## src/rtl/pipe_reg_slice_pkg.sv

```systemverilog
`default_nettype none
// ============================================================================
//  Module      : pipe_pkg
//  Description : Shared types and constants for the pipe_reg_slice family.
//                Slice mode selector and occupancy counter width.
//  Revision    : 1.0 - initial release
// ============================================================================
package pipe_pkg;

    // Elaboration-time selection of the register slice flavour
    typedef enum logic [1:0] {
        SLICE_BYPASS = 2'd0,
        SLICE_FWD    = 2'd1,
        SLICE_REV    = 2'd2,
        SLICE_FULL   = 2'd3
    } slice_mode_e;

    // Width of the occupancy counter (holds 0..2)
    localparam int unsigned CNT_W = 2;

endpackage : pipe_pkg
`default_nettype wire

```

## src/rtl/pipe_reg_slice_store2.sv

```systemverilog
`default_nettype none
// ============================================================================
//  Module      : slice_store2
//  Description : Two-entry circular buffer with 1-bit head/tail pointers and
//                an occupancy count. Full/empty decode straight from flops so
//                the enclosing slice has no input-to-output combinational path.
//  Revision    : 1.0 - initial release
// ============================================================================
module slice_store2
    import pipe_pkg::*;
#(
    parameter int unsigned DW = 8
) (
    input  logic             clk_i,
    input  logic             rst_i,
    input  logic             clear_i,
    input  logic             push_i,
    input  logic             pop_i,
    input  logic [DW-1:0]    data_i,
    output logic             full_o,
    output logic             empty_o,
    output logic [DW-1:0]    data_o,
    output logic [CNT_W-1:0] count_o
);

    logic [DW-1:0]    mem_q [2];
    logic             head_q;
    logic             head_d;
    logic             tail_q;
    logic             tail_d;
    logic [CNT_W-1:0] count_q;
    logic [CNT_W-1:0] count_d;
    logic             w_push;
    logic             w_pop;

    // Push/pop are qualified here as well so a misbehaving caller can never
    // overflow or underflow the counter.
    assign w_push  = push_i && !full_o;
    assign w_pop   = pop_i && !empty_o;

    assign full_o  = (count_q == CNT_W'(2));
    assign empty_o = (count_q == CNT_W'(0));
    assign data_o  = mem_q[head_q];
    assign count_o = count_q;

    // Pointer and occupancy next-state; clear wins over any handshake
    always_comb begin
        head_d  = head_q;
        tail_d  = tail_q;
        count_d = count_q;
        if (clear_i) begin
            head_d  = 1'b0;
            tail_d  = 1'b0;
            count_d = '0;
        end else begin
            if (w_push) begin
                tail_d = ~tail_q;
            end
            if (w_pop) begin
                head_d = ~head_q;
            end
            case ({w_push, w_pop})
                2'b10:   count_d = count_q + CNT_W'(1);
                2'b01:   count_d = count_q - CNT_W'(1);
                default: count_d = count_q;
            endcase
        end
    end

    // Pointer and occupancy registers
    always_ff @(posedge clk_i or posedge rst_i) begin
        if (rst_i) begin
            head_q  <= 1'b0;
            tail_q  <= 1'b0;
            count_q <= '0;
        end else begin
            head_q  <= head_d;
            tail_q  <= tail_d;
            count_q <= count_d;
        end
    end

    // Entry storage; a beat pushed during a clear cycle is discarded
    always_ff @(posedge clk_i or posedge rst_i) begin
        if (rst_i) begin
            mem_q[0] <= '0;
            mem_q[1] <= '0;
        end else if (w_push && !clear_i) begin
            mem_q[tail_q] <= data_i;
        end
    end

endmodule : slice_store2
`default_nettype wire

```

## src/rtl/pipe_reg_slice.sv

```systemverilog
`default_nettype none
// ============================================================================
//  Module      : pipe_reg_slice
//  Description : Valid/ready register slice with elaboration-time mode:
//                bypass, forward-registered, reverse-registered (skid) or
//                fully registered (2-entry). Reports occupancy on count_o.
//  Revision    : 1.0 - initial release
// ============================================================================
module pipe_reg_slice
    import pipe_pkg::*;
#(
    parameter int unsigned DW   = 8,
    parameter slice_mode_e MODE = SLICE_FULL
) (
    input  logic             clk_i,
    input  logic             rst_i,
    input  logic             clear_i,
    input  logic             valid_i,
    output logic             ready_o,
    input  logic [DW-1:0]    data_i,
    output logic             valid_o,
    input  logic             ready_i,
    output logic [DW-1:0]    data_o,
    output logic [CNT_W-1:0] count_o
);

    generate
        case (MODE)

            SLICE_BYPASS: begin : g_bypass
                // Pure wires; clock/reset/clear have no effect in this mode.
                logic w_unused_bypass;
                assign w_unused_bypass = clk_i ^ rst_i ^ clear_i;

                assign valid_o = valid_i;
                assign data_o  = data_i;
                assign ready_o = ready_i;
                assign count_o = '0;
            end

            SLICE_FWD: begin : g_fwd
                logic          valid_q;
                logic          valid_d;
                logic [DW-1:0] data_q;
                logic [DW-1:0] data_d;
                logic          w_accept;
                logic          w_xfer;

                // Register may refill in the same cycle it drains downstream
                assign ready_o  = ready_i || !valid_q;
                assign w_accept = valid_i && ready_o;
                assign w_xfer   = valid_q && ready_i;

                assign valid_o  = valid_q;
                assign data_o   = data_q;
                assign count_o  = {1'b0, valid_q};

                // Output register next-state: load on accept, empty on drain
                always_comb begin
                    valid_d = valid_q;
                    data_d  = data_q;
                    if (clear_i) begin
                        valid_d = 1'b0;
                    end else if (w_accept) begin
                        valid_d = 1'b1;
                        data_d  = data_i;
                    end else if (w_xfer) begin
                        valid_d = 1'b0;
                    end
                end

                // Output register
                always_ff @(posedge clk_i or posedge rst_i) begin
                    if (rst_i) begin
                        valid_q <= 1'b0;
                        data_q  <= '0;
                    end else begin
                        valid_q <= valid_d;
                        data_q  <= data_d;
                    end
                end
            end

            SLICE_REV: begin : g_rev
                logic          ready_q;
                logic          ready_d;
                logic [DW-1:0] skid_q;
                logic [DW-1:0] skid_d;

                // While ready is high the slice is transparent; once a beat is
                // parked in the skid entry it is presented until drained.
                assign ready_o = ready_q;
                assign valid_o = ready_q ? valid_i : 1'b1;
                assign data_o  = ready_q ? data_i  : skid_q;
                assign count_o = {1'b0, !ready_q};

                // Skid capture when downstream stalls, release when it drains
                always_comb begin
                    ready_d = ready_q;
                    skid_d  = skid_q;
                    if (clear_i) begin
                        ready_d = 1'b1;
                    end else if (ready_q) begin
                        if (valid_i && !ready_i) begin
                            skid_d  = data_i;
                            ready_d = 1'b0;
                        end
                    end else if (ready_i) begin
                        ready_d = 1'b1;
                    end
                end

                // Registered ready and skid entry
                always_ff @(posedge clk_i or posedge rst_i) begin
                    if (rst_i) begin
                        ready_q <= 1'b1;
                        skid_q  <= '0;
                    end else begin
                        ready_q <= ready_d;
                        skid_q  <= skid_d;
                    end
                end
            end

            SLICE_FULL: begin : g_full
                logic w_full;
                logic w_empty;

                // Both handshake outputs decode from storage flops only
                assign ready_o = !w_full;
                assign valid_o = !w_empty;

                slice_store2 #(
                    .DW (DW)
                ) u_store (
                    .clk_i   (clk_i),
                    .rst_i   (rst_i),
                    .clear_i (clear_i),
                    .push_i  (valid_i && !w_full),
                    .pop_i   (ready_i && !w_empty),
                    .data_i  (data_i),
                    .full_o  (w_full),
                    .empty_o (w_empty),
                    .data_o  (data_o),
                    .count_o (count_o)
                );
            end

            default: begin : g_invalid
                logic w_unused_invalid;
                assign w_unused_invalid = clk_i ^ rst_i ^ clear_i ^ valid_i ^ ready_i ^ (^data_i);

                assign valid_o = 1'b0;
                assign data_o  = '0;
                assign ready_o = 1'b0;
                assign count_o = '0;
            end

        endcase
    endgenerate

endmodule : pipe_reg_slice
`default_nettype wire

```

## config.mk

```make
export PLATFORM = ihp-sg13g2
export DESIGN_NAME = pipe_reg_slice
export DESIGN_NICKNAME = d
export VERILOG_FILES = /design/src/rtl/pipe_reg_slice_pkg.sv /design/src/rtl/pipe_reg_slice_store2.sv /design/src/rtl/pipe_reg_slice.sv
export SDC_FILE = /design/constraint.sdc
export NUM_CORES = 1
export LEC_CHECK = 0
export ABC_AREA = 1
export BUFFER_PORTS_ARGS = -buffer_cell sg13g2_buf_2
export CORE_UTILIZATION = 29
export DETAILED_ROUTE_END_ITERATION = 16
export PLACE_DENSITY_LB_ADDON = 0.15
export SETUP_SLACK_MARGIN = 0.2
export SYNTH_ARGS = -nofsm -noshare
export SYNTH_HDL_FRONTEND = slang
export SYNTH_SLANG_ARGS = --single-unit
```

## constraint.sdc

```tcl
create_clock -name clk_i -period 1.7 [get_ports clk_i]
set_input_delay 0 -clock clk_i [delete_from_list [all_inputs] [get_ports clk_i]]
set_output_delay 0 -clock clk_i [all_outputs]
set_load 0.005 [all_outputs]
```

==> out/qor.csv, run 1 <==
metric,value,unit
fill count,402,
Die Width,113.8,um
CTS tree,built,
r2r worst-path depth,5,
first-pass GRT wire length,4824,um
post-route ant nets,0,
Leak,247.2,nW
"commonest non-fill, non-tap cell in the layout",buf_2,
GPL Wtd Cong,0.4874,
total gr overflow,0,
IO Pins,25,
RSZ-0062 raised after global routing,no,
die area,12950,sq um
crit path kind,reg2reg,
# clock sinks,20,
Detail Placement HPWL,2401,um
min Tclk post-route,946.1,ps
Worst Path Max Fanout,8,
PnR worst setup slack,753.9,ps
critical path cell sequence,"inv_4, a21oi_2, nand3b_1, buf_1, o21ai_1",
Worst slew margin,90.05,%
Worst VDD drop,4.293,mV
Critical Path AT,990,ps
Worst path slowest cell,dfrbpq_1,
Synthesized Nets,116,
initial DRC count,16,
Crit path required time,1750,ps
routed vias/inst,5.570,
wire length per cell,22.23,um
TritonRoute pass-1 iters,4,
RR Endpoint,g_full.u_store.mem_q[15],
"commonest non-fill, non-tap cells in the layout","buf_2, nand2_1, dfrbpq_1, o21ai_1, inv_1",
Tap Cells,0,
Die Ht,113.8,um
Tot GR Track Use,3.460,%
Final setup violation count,0,
min-delay src,data_i[3],
area of the core,5915,sq um
Synth Cell Area,1800,sq um
RR Startpoint,g_full.u_store.count_o[0],
CTS Buf Count,5,
Longest Clk Path Bufs,2,
depth of the CTS H-tree,2,
WHS Endpoint,g_full.u_store.mem_q[3],
PwrDens,585.2,nW/um^2
Final Slew Violations,0,
pre-CTS setup slack,731.6,ps
Tightest Pin Transition,249.4,ps
# Max-Cap Violations,0,
final instance area,2052,sq um
Synth cell types,21,
reg2reg setup slack,750,ps
post-route setup TNS,0,ps
P&R area growth vs syn,14.01,%
worst-skew pair later-pin latency,180,ps
Initial Utilization,30.43,%
Final Cycle Share,55.66,%
Clock transition at path regs,40,ps
PortBufs,24,
Post-Syn Area per Cell,17.47,sq um
Placed Area,1963,sq um
post-synthesis sequential area ratio,54.44,%
synthesis warning total,1,
Final #Nets,150,
pin count of the biggest net entering global routing,9,
via count,752,
Hold Path Class,in2reg,
startpoint types,register,
outcome,finished clean,
initial antenna violation count,0,
synthesized flop and latch total,20,
Synth Instances,103,
Slowest Stage Delay on Critical Path,250,ps
Diodes inserted,0,
share of cells above drive strength 1,25.19,%
final wirelength,3001,um
skew final,3.294,ps
drt drc,0,
f_max,1057,MHz
Root Buffer,buf_4,
vias in the first global route,784,
Worst setup EP type,register,
max-fanout violation count,0,
Hold Crit Depth,3,
FP Rows,20,
final hold violation count,0,
## what timing repair did
action / in CTS / in global routing
hold buffers: 0 / 1
gates resized for setup: 0 / 0
hold endpoints to repair: 0 / 1
setup buffers: 0 / 0
## where the power goes
part | switching [W] | internal (W)
combinational | 0.0000875 | 0.000103
sequential | 0.0000371 | 0.000768
clock | 0.0000975 | 0.000108
total | 0.000222 | 0.000979
## how the worst max path moves through the flow
stage / cells after the start / end / from / slack, ps
2_1_floorplan: 6 / g_full.u_store.mem_q[10] / g_full.u_store.count_o[0] / 900
6_report: 5 / g_full.u_store.mem_q[15] / g_full.u_store.count_o[0] / 750
3_3_place_gp: 5 / g_full.u_store.mem_q[8] / g_full.u_store.count_o[0] / 760
3_5_place_dp: 5 / g_full.u_store.mem_q[15] / g_full.u_store.count_o[0] / 730
5_1_grt: 5 / g_full.u_store.mem_q[15] / g_full.u_store.count_o[0] / 670
4_1_cts: 5 / g_full.u_store.mem_q[15] / g_full.u_store.count_o[0] / 740
## through the flow
| step | power (W) | hold slack, ps | instances | utilization (%) |
|---|---|---|---|---|
| detailed placement | 0.001006 | 199.1 | 129 | 33.19 |
| global route | 0.001259 | 5.105 | 135 | 34.69 |
| global placement | 0.001005 | 196.6 | 129 | 33.19 |
| finish | 0.001201 | 4.319 | 135 | 34.69 |
| CTS | 0.001214 | 1.487 | 134 | 34.42 |
| floorplan | 0.0009298 | 120.8 | 103 | - |
## state kept, by name, summed over array words and instances, names as in the netlist
name,count
g_full.u_store.mem_q,16
g_full.u_store.tail_q,1
g_full.u_store.head_q,1
g_full.u_store.count_o,2
## worst max-delay path: cells and delay by family, from the launching register on
family,cells,cell delay (ps)
buf+inv,2,230
flops,1,250
simple gates,1,140
compound gates,2,190
## routing by layer
layer | vias up | wire length (um) | GRT usage (%)
Metal4 | 0 | 9 | 0
Metal1 | 419 | - | -
Metal5 | - | 0 | 0
Metal3 | 4 | 1303 | 5.481
Metal2 | 329 | 1689 | 8.740
## layout make-up
cell class / count / area (sq um) / area share (%)
timing repair buffer: 32 / 284.9 / 13.88
sequential: 20 / 979.8 / 47.75
clock buffer: 5 / 72.58 / 3.537
inverter: 15 / 90.72 / 4.421
multi-input combinational: 63 / 624.2 / 30.42
## synth_stat cells
| library cell | count | area, sq um |
|---|---|---|
| nor2_1 | 2 | 14.52 |
| a21oi_1 | 2 | 18.14 |
| dfrbpq_1 | 20 | 979.8 |
| nand3_1 | 5 | 45.36 |
| o21ai_1 | 17 | 154.2 |
| nand3b_1 | 1 | 12.70 |
| inv_1 | 12 | 65.32 |
| buf_16 | 1 | 45.36 |
| nand2b_1 | 1 | 9.072 |
| xnor2_1 | 1 | 14.52 |
| buf_8 | 1 | 23.59 |
| a21oi_2 | 1 | 14.52 |
| nor2b_2 | 1 | 12.70 |
| buf_1 | 1 | 7.258 |
| mux2_1 | 8 | 145.2 |
| inv_2 | 2 | 14.52 |
| nor2b_1 | 1 | 9.072 |
| nand4_1 | 2 | 21.77 |
| inv_4 | 1 | 10.89 |
| buf_4 | 2 | 29.03 |
| nand2_1 | 21 | 152.4 |
## cell families after synthesis
logic type,share of synthesized area (%)
AND/OR/NAND/NOR,15.42
AO/OA/AOI/OAI,10.38
flip-flops,54.44
buffers and inverters,10.89
multiplexers,8.065
XOR/XNOR,0.8065
No activity file was read; power rests on OpenSTA's default activity.
==> run 2: changes to the inputs <==
==> constraint.sdc (replaced) <==
create_clock -name clk_i -period 0.9 [get_ports clk_i]
set_input_delay 0 -clock clk_i [delete_from_list [all_inputs] [get_ports clk_i]]
set_output_delay 0 -clock clk_i [all_outputs]
set_load 0.005 [all_outputs]
==> run 2 against run 1 <==
Compared with the run above: total power up 99%; via count up 5.6%; critical path depth up 1; global-route usage grew 0.56 points; worst setup slack worse by 680 ps; clock skew shrank 1.0 ps; flip-flop and latch count unchanged; fmax rose by 14%; critical path type unchanged.
==> out/qor.csv, run 2 (synthesized netlist as in run 1, its figures left out) <==
metric,value,unit,change
Tightest Pin Transition,233.4,ps,-16.06 ps
Tap Cells,0,,unchanged
Final setup violation count,0,,unchanged
IO Pins,25,,unchanged
Worst VDD drop,9.209,mV,+110%
FP Rows,20,,unchanged
final wirelength,3275,um,+9.1%
outcome,finished clean,,
RSZ-0062 raised after global routing,yes,,
# clock sinks,20,,unchanged
final hold slack,4.007,ps,-0.3123 ps
r2r worst-path depth,6,,+1
fill count,388,,-3.5%
sequential cell area,985.2,sq um,+0.56%
Leak,238.5,nW,-3.5%
"non-filler cells, final",148,,+9.6%
Critical Path AT,900,ps,-90 ps
Diodes inserted,0,,unchanged
"commonest non-fill, non-tap cell in the layout",buf_2,,
Worst slew margin,90.69,%,+0.64 points
"commonest non-fill, non-tap cells in the layout","buf_2, nand2_1, o21ai_1, dfrbpq_1, inv_1",,
Placed Area,2001,sq um,+1.9%
post-route ant nets,0,,unchanged
critical path cell sequence,"nor2_1, nor2b_2, nor2_1, nor2b_1, nand3_1, nand2_1",,
max-fanout violation count,0,,unchanged
Die Width,113.8,um,unchanged
wire length per cell,22.13,um,-0.46%
P&R area growth vs syn,26.21,%,
PortBufs,24,,unchanged
total gr overflow,0,,unchanged
max reg flops,16,,unchanged
vias in the first global route,867,,+11%
share of cells above drive strength 1,34.46,%,+9.3 points
crit path kind,reg2reg,,
reg2reg setup slack,70,ps,-680 ps
RR Startpoint,g_full.u_store.count_o[1],,
skew final,2.261,ps,-1.033 ps
Slowest Stage Delay on Critical Path,220,ps,-30 ps
GPL Wtd Cong,0.4846,,-0.57%
Tot GR Track Use,4.022,%,+0.56 points
first-pass GRT wire length,5536,um,+15%
Worst path slowest cell,dfrbpq_2,,
worst setup path end,g_full.u_store.count_o[0],,
final core occ,38.40,%,+3.7 points
Hold Path Class,in2reg,,
worst-skew pair later-pin latency,190,ps,about the same
RR Endpoint,g_full.u_store.count_o[0],,
final instance area,2272,sq um,+11%
initial antenna violation count,0,,unchanged
TritonRoute pass-1 iters,4,,unchanged
min Tclk post-route,828.0,ps,-118.2 ps
area of the core,5915,sq um,unchanged
Largest Register,g_full.u_store.mem_q,,
die area,12950,sq um,unchanged
Critical Path Start,g_full.u_store.count_o[1],,
f_max,1208,MHz,+14%
# Max-Cap Violations,0,,unchanged
PwrDens,1054,nW/um^2,+80%
via count,794,,+5.6%
Worst setup EP type,register,,
CTS Buf Count,5,,unchanged
drt drc,0,,unchanged
Detail Placement HPWL,2426,um,+1.0%
Root Buffer,buf_4,,
Clock transition at path regs,40,ps,about the same
Crit path required time,970,ps,-780 ps
Worst Path Max Fanout,5,,-3
Inst Count DP,131,,+1.6%
depth of the CTS H-tree,2,,unchanged
final hold violation count,0,,unchanged
pin count of the biggest net entering global routing,9,,unchanged
multi-input combinational cell area,638.7,sq um,+2.3%
initial DRC count,56,,+40
CTS tree,built,,
Final #Nets,160,,+6.7%
routed vias/inst,5.365,,-3.7%
Final Cycle Share,92.00,%,+36 points
Longest Clk Path Bufs,2,,unchanged
Die Ht,113.8,um,unchanged
Initial Utilization,30.43,%,unchanged
startpoint types,register,,
crit-path most repeated cell,nor2_1,,
Final Slew Violations,0,,unchanged
## run 2: cell types whose count changed in the layout (fill, tap and decap cells not counted)
| cell | previous run | this run |
|---|---|---|
| buf_2 | 24 | 28 |
| buf_4 | 5 | 8 |
| buf_8 | 0 | 3 |
| dfrbpq_1 | 20 | 17 |
| dfrbpq_2 | 0 | 3 |
| dlygate4sd3_1 | 1 | 4 |
| nand2_1 | 21 | 17 |
| nand2_2 | 0 | 4 |
## run 2: how the worst min path moves through the flow
stage / slack, ps / cells past startpoint / start / end
2_1_floorplan: 120 / 2 / clear_i / g_full.u_store.count_o[1]
3_3_place_gp: 200 / 3 / data_i[1] / g_full.u_store.mem_q[9]
3_5_place_dp: 190 / 3 / data_i[6] / g_full.u_store.mem_q[6]
4_1_cts: 0.9 / 3 / data_i[4] / g_full.u_store.mem_q[12]
5_1_grt: 3 / 3 / data_i[0] / g_full.u_store.mem_q[0]
6_report: 4 / 3 / data_i[0] / g_full.u_store.mem_q[0]
## run 2: area by class of cell
class | count | area share [%]
flip-flops and latches | 20 | 43.37
inverters | 15 | 3.994
multi-input cells | 63 | 28.12
clock buffers | 8 | 4.153
repair buffers | 42 | 20.37
## run 2: metrics by stage
step / setup slack [ps] / total power, W / setup TNS [ps]
6_report: 72.03 / 0.002394 / 0
5_1_grt: -14.33 / 0.002519 / -64.61
4_1_cts: 95.40 / 0.002402 / 0
3_5_place_dp: 49.32 / 0.001909 / 0
3_3_place_gp: 62.45 / 0.001905 / 0
2_1_floorplan: 143.5 / 0.001759 / 0
## run 2: layer usage
| layer | share of wire (%) | vias up | GRT usage [%] | wire (um) |
|---|---|---|---|---|
| Metal4 | 1.1 | 0 | 0 | 35 |
| Metal1 | - | 438 | - | - |
| Metal5 | 0 | - | 0 | 0 |
| Metal3 | 40 | 6 | 5.624 | 1324 |
| Metal2 | 58 | 350 | 11.14 | 1915 |
## run 2: power breakdown
part / internal [W] / switching (W) / total [W]
Clock: 0.000242 / 0.000205 / 0.000447
Combinational: 0.000242 / 0.000183 / 0.000424
Sequential: 0.00145 / 0.0000690 / 0.00152
Total: 0.00194 / 0.000457 / 0.00239
## run 2: repair_timing
item | in CTS | in global routing
hold endpoints to repair | 6 | 0
setup buffers | 4 | 1
gates resized for setup | 11 | 6
hold buffers | 4 | 0
endpoints found under the setup margin | 27 | 29
pin swaps | 0 | 1
## run 2: critical path: cells and delay by family (launching register included)
family | cells | cell delay, ps
and+or+nand+nor | 6 | 490
DFF | 1 | 220
